<file path="src/rtl/siu_niu_pkg.sv">
// Shared definitions for the SIU->NIU outbound path: FSM states, bus
// geometry and the per-lane parity function used by both ends of the link.
package siu_niu_pkg;

  localparam int SIO_NIU_BEATS = 4;
  localparam int SIO_NIU_DW    = 128;
  localparam int SIO_NIU_PARW  = 8;

  typedef enum logic [1:0] {
    IDLE,
    HDR,
    GAP,
    PAY
  } tx_state_t;

  // Even parity per 16-bit lane: bit i covers data[16i+15:16i].
  function automatic logic [SIO_NIU_PARW-1:0] lane_parity(input logic [SIO_NIU_DW-1:0] d);
    logic [SIO_NIU_PARW-1:0] p;
    p = '0;
    for (int i = 0; i < SIO_NIU_PARW; i++) begin
      p[i] = ^d[16*i +: 16];
    end
    return p;
  endfunction

endpackage

</file>
<file path="src/rtl/siu_niu_tx_if.sv">
// Outbound SIU->NIU link: header/payload bus plus the NIU credit return.
interface siu_niu_tx_if;
  import siu_niu_pkg::*;

  logic                    sio_niu_hdr_vld;
  logic                    sio_niu_datareq;
  logic [SIO_NIU_DW-1:0]   sio_niu_data;
  logic [SIO_NIU_PARW-1:0] sio_niu_parity;
  logic                    niu_sio_credit;

  modport master (
    output sio_niu_hdr_vld,
    output sio_niu_datareq,
    output sio_niu_data,
    output sio_niu_parity,
    input  niu_sio_credit
  );

  modport slave (
    input  sio_niu_hdr_vld,
    input  sio_niu_datareq,
    input  sio_niu_data,
    input  sio_niu_parity,
    output niu_sio_credit
  );

endinterface

</file>
<file path="src/rtl/siu_niu_credit_ctr.sv">
// NIU buffer credit counter. Starts full, one credit consumed per accepted
// packet, one returned per NIU pulse. A return while already full saturates
// and latches credit_ovf until reset.
module siu_niu_credit_ctr #(
  parameter int CREDITS = 4
) (
  input  logic clk,
  input  logic rst_l,
  input  logic take,
  input  logic give,
  output logic avail,
  output logic credit_ovf
);

  localparam int CW = $clog2(CREDITS + 1);
  localparam logic [CW-1:0] FULL = CW'(CREDITS);
  localparam logic [CW-1:0] ONE  = CW'(1);

  logic [CW-1:0] cnt;

  // Credit count and sticky overflow; take and give together cancel out.
  always_ff @(posedge clk or negedge rst_l) begin
    if (!rst_l) begin
      cnt        <= FULL;
      credit_ovf <= 1'b0;
    end else if (take && !give) begin
      cnt <= cnt - ONE;
    end else if (give && !take) begin
      if (cnt == FULL) begin
        credit_ovf <= 1'b1;
      end else begin
        cnt <= cnt + ONE;
      end
    end
  end

  assign avail = (cnt != '0);

endmodule

</file>
<file path="src/rtl/siu_niu_tx.sv">
// SIU-side DMA response transmitter. Takes one response per handshake,
// emits a header cycle and, for reads, a gap cycle plus four payload beats.
// All outbound bus signals come straight from flops; the next-cycle values
// are computed one cycle ahead from the next state.
module siu_niu_tx
  import siu_niu_pkg::*;
#(
  parameter int CREDITS = 4,
  parameter int DW      = SIO_NIU_DW
) (
  input  logic                          iol2clk,
  input  logic                          rst_l,
  input  logic                          rsp_vld,
  output logic                          rsp_rdy,
  input  logic [DW-1:0]                 rsp_hdr,
  input  logic                          rsp_has_data,
  input  logic [SIO_NIU_BEATS*DW-1:0]   rsp_data,
  siu_niu_tx_if.master                  niu,
  output logic                          credit_ovf
);

  localparam logic [1:0] LAST_BEAT = 2'(SIO_NIU_BEATS - 1);

  tx_state_t state, state_nxt;
  logic [1:0] beat, beat_nxt;
  logic       has_q;
  logic       accept;
  logic       avail;

  logic [SIO_NIU_BEATS-1:0][DW-1:0] data_q;

  logic                    hdr_vld_nxt;
  logic                    datareq_nxt;
  logic [DW-1:0]           data_nxt;
  logic [SIO_NIU_PARW-1:0] parity_nxt;

  // Ready is forced low while reset is held so nothing is accepted then.
  assign rsp_rdy = rst_l && (state == IDLE) && avail;
  assign accept  = rsp_vld && rsp_rdy;

  siu_niu_credit_ctr #(
    .CREDITS (CREDITS)
  ) u_credit (
    .clk        (iol2clk),
    .rst_l      (rst_l),
    .take       (accept),
    .give       (niu.niu_sio_credit),
    .avail      (avail),
    .credit_ovf (credit_ovf)
  );

  // Payload capture; held until the last beat so upstream is free after accept.
  always_ff @(posedge iol2clk) begin
    if (accept) begin
      data_q <= rsp_data;
    end
  end

  // Next state and the bus values to be shown while in that state.
  always_comb begin
    state_nxt   = state;
    beat_nxt    = beat;
    hdr_vld_nxt = 1'b0;
    datareq_nxt = 1'b0;
    data_nxt    = '0;
    parity_nxt  = '0;
    case (state)
      IDLE: begin
        if (accept) begin
          state_nxt   = HDR;
          hdr_vld_nxt = 1'b1;
          datareq_nxt = rsp_has_data;
          data_nxt    = rsp_hdr;
        end
      end
      HDR: begin
        state_nxt = has_q ? GAP : IDLE;
      end
      GAP: begin
        state_nxt  = PAY;
        beat_nxt   = 2'd0;
        data_nxt   = data_q[0];
        parity_nxt = lane_parity(data_q[0]);
      end
      PAY: begin
        if (beat == LAST_BEAT) begin
          state_nxt = IDLE;
        end else begin
          beat_nxt   = beat + 2'd1;
          data_nxt   = data_q[beat_nxt];
          parity_nxt = lane_parity(data_q[beat_nxt]);
        end
      end
      default: state_nxt = IDLE;
    endcase
  end

  // State, beat counter and registered outbound bus; reset aborts any packet.
  always_ff @(posedge iol2clk or negedge rst_l) begin
    if (!rst_l) begin
      state               <= IDLE;
      beat                <= 2'd0;
      has_q               <= 1'b0;
      niu.sio_niu_hdr_vld <= 1'b0;
      niu.sio_niu_datareq <= 1'b0;
      niu.sio_niu_data    <= '0;
      niu.sio_niu_parity  <= '0;
    end else begin
      state               <= state_nxt;
      beat                <= beat_nxt;
      if (accept) begin
        has_q <= rsp_has_data;
      end
      niu.sio_niu_hdr_vld <= hdr_vld_nxt;
      niu.sio_niu_datareq <= datareq_nxt;
      niu.sio_niu_data    <= data_nxt;
      niu.sio_niu_parity  <= parity_nxt;
    end
  end

endmodule
</file>
<file path="src/flat_wrapper.sv">
// flat-port wrapper written by rule: the top's interface ports become plain ports
module siu_niu_tx_flat import siu_niu_pkg::*;
#(
  parameter int CREDITS = 4,
  parameter int DW      = SIO_NIU_DW
)
  (iol2clk, rst_l, rsp_vld, rsp_rdy, rsp_hdr, rsp_has_data, rsp_data, credit_ovf, niu_sio_niu_hdr_vld, niu_sio_niu_datareq, niu_sio_niu_data, niu_sio_niu_parity, niu_niu_sio_credit);
  siu_niu_tx_if niu_i ();
  input  logic iol2clk;
  input  logic rst_l;
  input  logic rsp_vld;
  output logic rsp_rdy;
  input  logic [DW-1:0] rsp_hdr;
  input  logic rsp_has_data;
  input  logic [SIO_NIU_BEATS*DW-1:0] rsp_data;
  output logic credit_ovf;
  output wire logic [$bits(niu_i.sio_niu_hdr_vld)-1:0] niu_sio_niu_hdr_vld;
  output wire logic [$bits(niu_i.sio_niu_datareq)-1:0] niu_sio_niu_datareq;
  output wire logic [$bits(niu_i.sio_niu_data)-1:0] niu_sio_niu_data;
  output wire logic [$bits(niu_i.sio_niu_parity)-1:0] niu_sio_niu_parity;
  input wire logic [$bits(niu_i.niu_sio_credit)-1:0] niu_niu_sio_credit;
  assign niu_sio_niu_hdr_vld = niu_i.sio_niu_hdr_vld;
  assign niu_sio_niu_datareq = niu_i.sio_niu_datareq;
  assign niu_sio_niu_data = niu_i.sio_niu_data;
  assign niu_sio_niu_parity = niu_i.sio_niu_parity;
  assign niu_i.niu_sio_credit = niu_niu_sio_credit;
  siu_niu_tx #(.CREDITS(CREDITS), .DW(DW)) u_core (.iol2clk(iol2clk), .rst_l(rst_l), .rsp_vld(rsp_vld), .rsp_rdy(rsp_rdy), .rsp_hdr(rsp_hdr), .rsp_has_data(rsp_has_data), .rsp_data(rsp_data), .niu(niu_i), .credit_ovf(credit_ovf));
endmodule
</file>
<file path="config.mk">
export PLATFORM = asap7
export DESIGN_NAME = siu_niu_tx_flat
export DESIGN_NICKNAME = d
export VERILOG_FILES = /design/src/rtl/siu_niu_pkg.sv /design/src/rtl/siu_niu_tx_if.sv /design/src/rtl/siu_niu_credit_ctr.sv /design/src/rtl/siu_niu_tx.sv /design/src/flat_wrapper.sv
export SDC_FILE = /design/constraint.sdc
export NUM_CORES = 1
export LEC_CHECK = 0
export ABC_AREA = 1
export BUFFER_PORTS_ARGS = -buffer_cell BUFx2_ASAP7_75t_R
export CORE_ASPECT_RATIO = 0.7
export CORE_MARGIN = 1
export CORE_UTILIZATION = 60
export CORNER = BC
export DETAILED_ROUTE_END_ITERATION = 10
export GPL_TIMING_DRIVEN = 0
export PLACE_DENSITY = 0.87
export SLEW_MARGIN = 20
export SYNTH_ARGS = -nofsm -noshare
export SYNTH_HDL_FRONTEND = slang
export SYNTH_SLANG_ARGS = --single-unit
</file>
<file path="constraint.sdc">
# times in ps, capacitances in fF
create_clock -name iol2clk -period 700 [get_ports iol2clk]
set_input_delay 140 -clock iol2clk [delete_from_list [all_inputs] [get_ports iol2clk]]
set_output_delay 140 -clock iol2clk [all_outputs]
set_load 5 [all_outputs]
</file>
==> results of run 1 <==
kinds of logic after synthesis:
logic type             synth area share, %
AO/OA/AOI/OAI                         22.3
buffers and inverters                 9.55
AND/OR/NAND/NOR                       16.4
flip-flops                            43.9
XOR/XNOR                              7.83
other                              0.00936
power by group:
group	internal, W	leakage (nW)	total (W)	switching, W
logic	0.00336	207	0.00664	0.00327
clock network	0.000449	11.6	0.000960	0.000511
registers	0.00269	95.3	0.00327	0.000579
total	0.00651	314	0.0109	0.00436
cell usage after synthesis (49+ instances only):
| cell type | count |
|---|---|
| AND3x1 | 51 |
| AO21x1 | 603 |
| DFFASRHQNx1 | 147 |
| NOR2x1 | 581 |
| DFFHQNx1 | 512 |
| AO32x1 | 80 |
| AOI22x1 | 217 |
| XOR2x2 | 185 |
| AO221x1 | 49 |
| NAND2x1 | 132 |
| BUFx2 | 202 |
| INVx1 | 610 |
worst max-delay path: stages:
cell and delay [ps]:
BUFx4 28, BUFx16f 23, BUFx16f 35, AND3x1 28, AND2x2 33, BUFx2 29
BUFx2 23
sequential cells by signal (all words and copies together) (netlist names), 2 cells and up:
register and count:
u_core.niu.sio_niu_data 128, u_core.niu.sio_niu_parity 8, u_core.state 2, u_core.u_credit.cnt 3, u_core.beat 2, u_core.data_q 512
cells in the final DEF, fill, tap and decap left out, types with 2 or more instances in the layout:
master,count
AND2x2,17
AND3x1,51
AO21x1,603
AO221x1,49
AO32x1,80
AOI22x1,217
BUFx12,2
BUFx16f,31
BUFx2,987
BUFx3,18
BUFx4f,10
BUFx6f,6
BUFx8,3
DFFASRHQNx1,147
DFFHQNx1,512
INVx1,612
INVx3,9
INVx5,3
NAND2x1,132
NOR2x1,581
NOR2x2,3
NOR3x1,48
OA21x2,2
OAI21x1,23
TIEHIx1,147
XNOR2x2,29
XOR2x1,13
XOR2x2,185
layer usage:
layer  vias to the layer above  wire length (um)  GRT usage (%)  share of wire [%]
M7                           -                 0              0                  0
M6                           2                26          0.124               0.16
M5                          26               966           6.75                6.1
M4                         807              3350           11.4                 21
M3                        4360              6840           38.0                 43
M2                       19490              4690           45.2                 30
M1                       13114                 -              -                  -
final timing paths:
kind	start	endpoint	slack [ps]	cells past startpoint
worst max-delay path	rst_l	rsp_rdy	161	7
worst max register to register	u_core.beat[0]	u_core.niu.sio_niu_parity[3]	372	11
worst min register to register	u_core.data_q[129]	u_core.data_q[129]	50	2
max in group asynchronous	rst_l	u_core.u_credit.cnt[2]	495	3
min in group asynchronous	rst_l	u_core.niu.sio_niu_data[0]	63	1
worst min-delay path	u_core.data_q[129]	u_core.data_q[129]	50	2
per-stage QoR:
stage          utilization, %  area (um^2)
4_1_cts                  71.1          550
5_1_grt                  71.1          550
2_1_floorplan               -          474
6_report                 71.1          550
3_3_place_gp             69.4          537
3_5_place_dp             69.5          538
cell type report:
| class | instances | area (um^2) | area share [%] |
|---|---|---|---|
| inverters | 612 | 26.9 | 4.88 |
| repair buffers | 786 | 58.1 | 10.6 |
| plain buffers | 231 | 17.8 | 3.23 |
| clock inverters | 15 | 1.60 | 0.291 |
| multi-input cells | 2038 | 217 | 39.5 |
| well taps | 216 | 6.30 | 1.14 |
| flip-flops and latches | 659 | 205 | 37.3 |
| clock buffers | 42 | 10.9 | 1.98 |
| tie cells | 147 | 6.43 | 1.17 |
==> results.py, run 1 <==
metrics = {
    "global_route": {
        "grt_pass1_wl_um": 21700,
        "grt_pass1_vias": 33449,
        "grt_overflow_total": 0,
        "grt_max_degree": 49,
        "grtUsageTotal_pct": 20.5,
    },
    "drt": {
        "drt_wl_total_um": 15900,
        "wl_per_cell_um": 3.34,
        "dr.pass1.iters": 5,
        "antenna_left": 0,
        "vias": 37799,
        "drc": 0,
        "vias_per_cell": 7.96,
        "drtIter0Drc": 1103,
    },
    "clocking": {
        "cts_hold_buf": 0,
        "clk_pin_slew_ps": 19,
        "ctsResizeCount": 0,
        "cts_sinks": 659,
        "cts_root_buf": "BUFx8",
        "cts_tree": "built",
        "cts_buffers": 31,
        "clock_latency_ps": 83,
        "ctsLongestPathBuffers": 3,
        "postCtsSetupBuffers": 0,
        "htreeDepth": 1,
    },
    "job": {
        "drv_cap": 0,
    },
    "floorplan": {
        "start_util_pct": 60.4,
        "num_rows": 86,
        "core-area_um2": 774,
        "chipHeight_um": 25.3,
        "die_area_um2": 896,
        "die_x_um": 35.3,
        "pin_count": 785,
    },
    "timing": {
        "post-route-min-period_ps": 539,
        "rsz0062_at_grt": "no",
        "worst_slew_pin_slew_ps": 132,
        "fmax_ghz": 1.85,
        "holdWs_ps": 50.0,
        "fin_crit_sh_pct": 77.0,
        "fin_ws_ps": 161,
        "report.final.slew_viol_count": 0,
        "hold_violations": 0,
        "tns_ps": 0,
        "max_slew_margin_pct": 58.7,
        "setup_viol": 0,
        "skew_ps": 11.6,
    },
    "power_and_ir_drop": {
        "finalPower_w": 0.0109,
        "powerDensity_nw_per_um2": 19700,
        "peakVddDrop_mv": 7.95,
        "p_leak_nw": 314,
    },
    "finish": {
        "num-fill-cells": 3888,
        "post_route_cells_drive_above_1_share_pct": 28.9,
        "antenna_cells": 0,
        "layout.cells.non_filler": 4746,
        "finalNetCount": 5151,
        "area_delta_synth_final_pct": 17.8,
    },
    "logic_synthesis": {
        "yosys.area.top_type": "DFFHQNx1",
        "syn_inst": 3541,
        "yosysSeqAreaShare_pct": 43.9,
        "synth_top_cell_area_share_pct": 32.0,
        "synthTopCellsByArea": "DFFHQNx1 (32%), DFFASRHQNx1 (12%), AO21x1 (11%)",
        "ys.warnings.count": 1,
        "synth.avg_cell_area_um2": 0.132,
        "ys_types": 30,
        "async_flop_share_pct": 22.3,
        "ys_seq_elements": 659,
        "synthFlopType": "DFFHQNx1",
        "synth_area_um2": 467,
    },
    "placed_design": {
        "dpl_worst_slack_ps": 191,
        "gp_congestion": 0.657,
        "dpl.cell_count": 4689,
        "hpwl_um": 12400,
        "portBuffers": 783,
    },
    "critical_path": {
        "worstPathMaxFanout": 48,
        "start_kind": "input pin",
        "arrival_ps": 399,
        "required_ps": 560,
        "critPathKind": "input pin to output port",
        "endpoint_kind": "output port",
    },
    "status": {
        "status": "finished, final reports clean",
    },
    "worst_hold_path": {
        "worstHoldPathType": "register to register",
    },
}
Power figures use the tool's default switching activity.
==> inputs of run 2 (changes only) <==
ABC_AREA = 0   (was 1)
CORE_UTILIZATION = 50   (was 60)
PLACE_DENSITY = 0.78   (was 0.87)
clock period = 460 ps   (was 700 ps; I/O delays follow)
==> results.py, run 2 <==
metrics = {
    "status": {
        "status": "finished, final reports clean",
    },
    "timing": {
        "worst_slew_pin_slew_ps": 119,
        "report.final.slew_viol_count": 0,
        "fin_ws_ps": 16.1,
        "fin_crit_sh_pct": 96.5,
        "rsz0062_at_grt": "no",
        "post-route-min-period_ps": 444,
        "skew_ps": 10.9,
        "fmax_ghz": 2.25,
        "holdWs_ps": 25.5,
        "setup_viol": 0,
        "hold_violations": 0,
        "max_slew_margin_pct": 62.8,
    },
    "logic_synthesis": {
        "yosys.area_share.adder_pct": 0,
        "yosysSeqAreaShare_pct": 44.4,
        "synth.avg_cell_area_um2": 0.135,
        "ys_top_cells_by_count": "AO21x1 (773), DFFHQNx1 (512), INVx1 (403), NOR2x1 (385), AND3x1 (257)",
        "ys_types": 27,
        "async_flop_share_pct": 22.3,
        "synth_xor_area_share_pct": 8.68,
        "ys_seq_elements": 659,
        "yosysMostFrequentCell": "AO21x1",
        "synthFlopType": "DFFHQNx1",
        "ys.warnings.count": 1,
        "synthTopCellsByArea": "DFFHQNx1 (32%), AO21x1 (15%), DFFASRHQNx1 (12%)",
        "synth_comb_area_leader": "compound AO/OA/AOI/OAI gates",
        "yosys.area_share.simple_pct": 14.8,
        "synth_compound_area_share_pct": 23.1,
        "synth_top_cell_area_share_pct": 32.3,
        "yosys.area.top_type": "DFFHQNx1",
        "synth_area_um2": 462,
        "syn_inst": 3411,
    },
    "placed_design": {
        "portBuffers": 783,
        "gp_congestion": 0.670,
        "dpl.cell_count": 4576,
        "dpl_worst_slack_ps": 31.1,
        "hpwl_um": 14200,
        "placedInstanceArea_um2": 533,
    },
    "critical_path": {
        "worstPathMaxFanout": 37,
        "cp_common_cell": "BUFx2",
        "arrival_ps": 352,
        "cp_cell_sequence": "BUFx4 > BUFx16f > BUFx16f > AND3x1 > OA21x2 > BUFx2 > BUFx2 > BUFx2 > BUFx2",
        "start_kind": "input pin",
        "required_ps": 368,
        "endpoint_kind": "output port",
        "cpPeakStageDelay_ps": 31,
        "slowest_stage": "AND3x1",
        "critPathKind": "input pin to output port",
    },
    "finish": {
        "post_route_cells_drive_above_1_share_pct": 35.5,
        "final_area_um2": 548,
        "fin_util_pct": 60.2,
        "final_common_cell": "BUFx2",
        "largest_reg_flops": 512,
        "layout.cells.non_filler": 4638,
        "area_delta_synth_final_pct": 18.7,
        "largest_register": "u_core.data_q",
        "mostFrequentLayoutCells": "BUFx2 (1021), AO21x1 (773), DFFHQNx1 (512)",
        "antenna_cells": 0,
        "top_regs": "u_core.data_q: 512 flops, u_core.niu.sio_niu_data: 128 flops, u_core.niu.sio_niu_parity: 8 flops",
        "finalNetCount": 5024,
    },
    "drt": {
        "wl_m4_um": 3980,
        "vias_per_cell": 8.43,
        "m3_length_um": 7280,
        "antenna_left": 0,
        "drc": 0,
        "dr.pass1.iters": 4,
        "drtIter0Drc": 1195,
        "wl_m2_um": 5630,
        "drt_wl_total_um": 18100,
        "wl_per_cell_um": 3.89,
        "vias": 39093,
    },
    "power_and_ir_drop": {
        "p_leak_nw": 318,
        "switchingPower_w": 0.00634,
        "seq_power_share_pct": 27.9,
        "p_int_w": 0.0105,
        "powerDensity_nw_per_um2": 30700,
        "peakVddDrop_mv": 12.7,
        "combPwrFrac_pct": 62.2,
        "swShare_pct": 37.6,
        "power.clock.fraction_pct": 9.9,
    },
    "clocking": {
        "cts_buffers": 34,
        "cts_sinks": 659,
        "clk_pin_slew_ps": 14,
        "ctsResizeCount": 0,
        "cts_hold_buf": 0,
        "cts_root_buf": "BUFx8",
        "cts_tree": "built",
        "htreeDepth": 2,
        "clock_latency_ps": 77,
        "ctsLongestPathBuffers": 3,
        "postCtsSetupBuffers": 0,
    },
    "floorplan": {
        "core-area_um2": 911,
        "num_rows": 93,
        "start_util_pct": 50.7,
        "die_x_um": 38.3,
        "chipHeight_um": 27.4,
        "die_area_um2": 1050,
        "pin_count": 785,
    },
    "global_route": {
        "grt_overflow_total": 0,
        "grt_max_degree": 58,
        "grt_pass1_wl_um": 23600,
        "grtUsageTotal_pct": 19.6,
        "grt_pass1_vias": 32661,
    },
    "job": {
        "drv_cap": 0,
    },
    "worst_hold_path": {
        "worstHoldPathType": "input pin to async pin",
    },
}
## run 2: cell types whose count changed after synthesis, moves of 121 or more
cell,before,now
AOI22x1,217,0
INVx1,610,403
AND3x1,51,257
NOR2x1,581,385
AO21x1,603,773
XOR2x2,185,16
OA211x2,0,131
AO222x2,0,128
XNOR2x2,29,150
## run 2: cell families after synthesis
group	count (synthesis)
AO/OA/AOI/OAI	1046
flip-flops	659
other	1
XOR/XNOR	243
AND/OR/NAND/NOR	783
buffers and inverters	679
## run 2: layer usage
| metal | track usage, % | vias to the layer above | part of all wire [%] |
|---|---|---|---|
| M1 | - | 13099 | - |
| M2 | 43.5 | 20458 | 31 |
| M3 | 33.8 | 4606 | 40 |
| M4 | 13.7 | 901 | 22 |
| M5 | 6.70 | 27 | 6.1 |
| M6 | 0.431 | 2 | 0.36 |
| M7 | 0 | - | 0 |
## run 2: worst paths after layout
path,start,endpoint,slack [ps],cells past startpoint
setup / recovery,rst_l,rsp_rdy,16,9
hold / removal,rst_l,u_core.niu.sio_niu_data[122],26,1
setup reg to reg,u_core.beat[1],u_core.niu.sio_niu_parity[4],143,10
hold reg to reg,u_core.data_q[152],u_core.data_q[152],45,2
max in group asynchronous,rst_l,u_core.niu.sio_niu_data[38],337,3
min in group iol2clk,rsp_has_data,u_core.niu.sio_niu_datareq,26,2
## run 2: metrics by stage
stage               power, W  TNS, ps
floorplan             0.0133        0
global placement      0.0149   -58824
detailed placement    0.0150        0
CTS                   0.0166        0
global route          0.0171        0
finish                0.0168        0
## run 2: layout make-up
cell class	count	area (um^2)
flip-flops and latches	659	205
repair buffers	786	58.1
well taps	233	6.79
multi-input cells	2072	216
tie cells	147	6.43
inverters	404	17.7
clock buffers	56	14.4
clock inverters	6	0.744
fillers	4838	363
plain buffers	275	23.6
## run 2: power by group through the flow
stage	clock network, W	logic, W	registers (W)
after floorplan	0	0.00857	0.00469
after global placement	0	0.0102	0.00475
after detailed placement	0	0.0102	0.00476
after CTS	0.00165	0.0103	0.00469
after global routing	0.00171	0.0106	0.00474
final	0.00167	0.0105	0.00470
## run 2: critical path, delay by kind of cell
family	cells	cell delay, ps
buffers and inverters	7	180
and+or+nand+nor	1	31
AOI/OAI and AO/OA	1	18
==> inputs of run 3 (changes only) <==
CAP_MARGIN = 20   (was not set)
REMOVE_ABC_BUFFERS = 1   (was not set)
==> results.py, run 3 (synthesis results as in run 2) <==
metrics = {
    "critical_path": {
        "start_kind": "input pin",
        "arrival_ps": 355,
        "r2r_setup_slack_ps": 17,
        "critPathKind": "input pin to output port",
        "path_depth": 9,
        "r2r-start": "u_core.beat[1]",
        "r2r_cells": 14,
        "cp_num_buf_inv": 7,
        "cpPeakStageDelay_ps": 29,
        "slowest_stage": "AND3x4",
        "worstPathMaxFanout": 42,
        "crit_family": "buffers and inverters",
        "endpoint_kind": "output port",
        "r2r-end": "u_core.niu.sio_niu_parity[2]",
        "cp_common_cell": "BUFx16f",
        "cp_cell_sequence": "BUFx6f > BUFx16f > AND3x4 > OA21x2 > BUFx16f > BUFx16f > BUFx16f > BUFx16f > BUFx3",
        "required_ps": 368,
    },
    "global_route": {
        "grt_max_degree": 79,
        "grtUsageTotal_pct": 13.7,
        "grt_overflow_total": 0,
        "grt_pass1_wl_um": 18200,
        "grt_pass1_vias": 31305,
    },
    "drt": {
        "m3_length_um": 5480,
        "wl_per_cell_um": 2.80,
        "drt_wl_total_um": 12500,
        "dr.pass1.iters": 5,
        "vias_per_cell": 7.71,
        "drtIter0Drc": 969,
        "antenna_left": 0,
        "wl_m2_um": 4220,
        "drc": 0,
        "vias": 34443,
        "wl_m4_um": 1910,
    },
    "worst_hold_path": {
        "worstHoldPathType": "input pin to async pin",
    },
    "clocking": {
        "ctsLongestPathBuffers": 3,
        "htreeDepth": 2,
        "cts_sinks": 659,
        "clock_latency_ps": 74,
        "cts_buffers": 34,
        "cts_tree": "built",
        "cts_root_buf": "BUFx8",
        "clk_pin_slew_ps": 16,
    },
    "floorplan": {
        "die_area_um2": 1050,
        "start_util_pct": 50.7,
        "num_rows": 93,
        "chipHeight_um": 27.4,
        "die_x_um": 38.3,
        "pin_count": 785,
        "core-area_um2": 911,
    },
    "power_and_ir_drop": {
        "seq_power_share_pct": 28.9,
        "p_leak_nw": 328,
        "powerDensity_nw_per_um2": 29600,
        "switchingPower_w": 0.00570,
        "swShare_pct": 35.2,
        "p_int_w": 0.0105,
        "combPwrFrac_pct": 61.3,
        "power.clock.fraction_pct": 9.8,
        "peakVddDrop_mv": 9.64,
    },
    "finish": {
        "area_delta_synth_final_pct": 18.5,
        "largest_register": "u_core.data_q",
        "num-fill-cells": 4513,
        "final_common_cell": "BUFx2",
        "top_regs": "u_core.data_q: 512 flops, u_core.niu.sio_niu_data: 128 flops, u_core.niu.sio_niu_parity: 8 flops",
        "finalNetCount": 4852,
        "mostFrequentLayoutCells": "BUFx2 (784), AO21x1 (773), DFFHQNx1 (512)",
        "antenna_cells": 0,
        "largest_reg_flops": 512,
        "post_route_cells_drive_above_1_share_pct": 32.9,
    },
    "timing": {
        "hold_violations": 0,
        "skew_ps": 9.02,
        "rsz0062_at_grt": "no",
        "fin_ws_ps": 13.2,
        "worst_slew_pin_slew_ps": 249,
        "report.final.slew_viol_count": 0,
        "fmax_ghz": 2.24,
        "holdWs_ps": 16.7,
        "tns_ps": 0,
        "fin_crit_sh_pct": 97.1,
        "max_slew_margin_pct": 22.2,
        "setup_viol": 0,
        "post-route-min-period_ps": 447,
    },
    "placed_design": {
        "gp_congestion": 0.566,
        "dpl_worst_slack_ps": -103,
        "hpwl_um": 9160,
        "portBuffers": 784,
    },
    "job": {
        "drv_cap": 0,
    },
    "status": {
        "status": "finished, final reports clean",
    },
}
==> run 3: per-stage QoR <==
stage,utilization (%),instance area [um^2],instances,total power [W]
2_1_floorplan,-,445,3282,0.0128
3_3_place_gp,55.8,509,4299,0.0131
3_5_place_dp,58.4,532,4391,0.0146
4_1_cts,60.0,546,4456,0.0162
5_1_grt,60.1,548,4465,0.0167
6_report,60.1,548,4465,0.0162
==> run 3: worst max-delay path by stage <==
stage / from / endpoint / slack (ps)
after floorplan: rst_l / u_core.u_credit.cnt[1] / -4041
after global placement: rst_l / u_core.niu.sio_niu_data[20] / -7993
after detailed placement: rst_l / u_core.u_credit.cnt[2] / -103
after CTS: u_core.beat[1] / u_core.niu.sio_niu_parity[2] / 13
after global routing: rst_l / rsp_rdy / 9
final: rst_l / rsp_rdy / 13
==> run 3: layer usage <==
metal	vias up	part of all wire [%]	global-route usage [%]
M1	12755	-	-
M2	18237	34	31.1
M3	2803	44	25.4
M4	638	15	5.72
M5	8	7.1	5.54
M6	2	0.0080	0
M7	-	0	0
==> run 3: repair_timing <==
action	4_1_cts	5_1_grt
resized for setup	0	3
cloned	1	2
hold buffers	0	0
setup endpoints to repair	119	21
setup buffers	3	7
pin swaps	0	1
hold endpoints to repair	0	0
==> run 3: cell type report <==
cell class	instances	area (um^2)	share of cell area (%)
inverters	404	17.7	3.24
clock inverters	16	1.79	0.328
clock buffers	45	12.3	2.24
repair buffers	888	81.6	14.9
well taps	233	6.79	1.24
tie cells	147	6.43	1.17
flip-flops and latches	659	205	37.4
multi-input cells	2073	216	39.4
==> run 3: worst register-to-register path, stage delays in order, from the launching register on <==
cell         delay, ps
DFFASRHQNx1         43
BUFx6f              17
BUFx6f              18
BUFx6f              19
BUFx6f              19
BUFx10              24
INVx4               26
BUFx16f             38
OA211x2             86
AO21x1              20
XOR2x2              27
XNOR2x1             18
XNOR2x1             25
XNOR2x1             22
AO32x2              23
==> run 3: power by group through the flow <==
stage                     Combinational, W  Clock, W  Sequential [W]
after floorplan                    0.00799         0         0.00482
after global placement             0.00832         0         0.00480
after detailed placement           0.00987         0         0.00477
after CTS                          0.00992   0.00159         0.00469
after global routing                0.0103   0.00164         0.00472
final                              0.00993   0.00158         0.00467
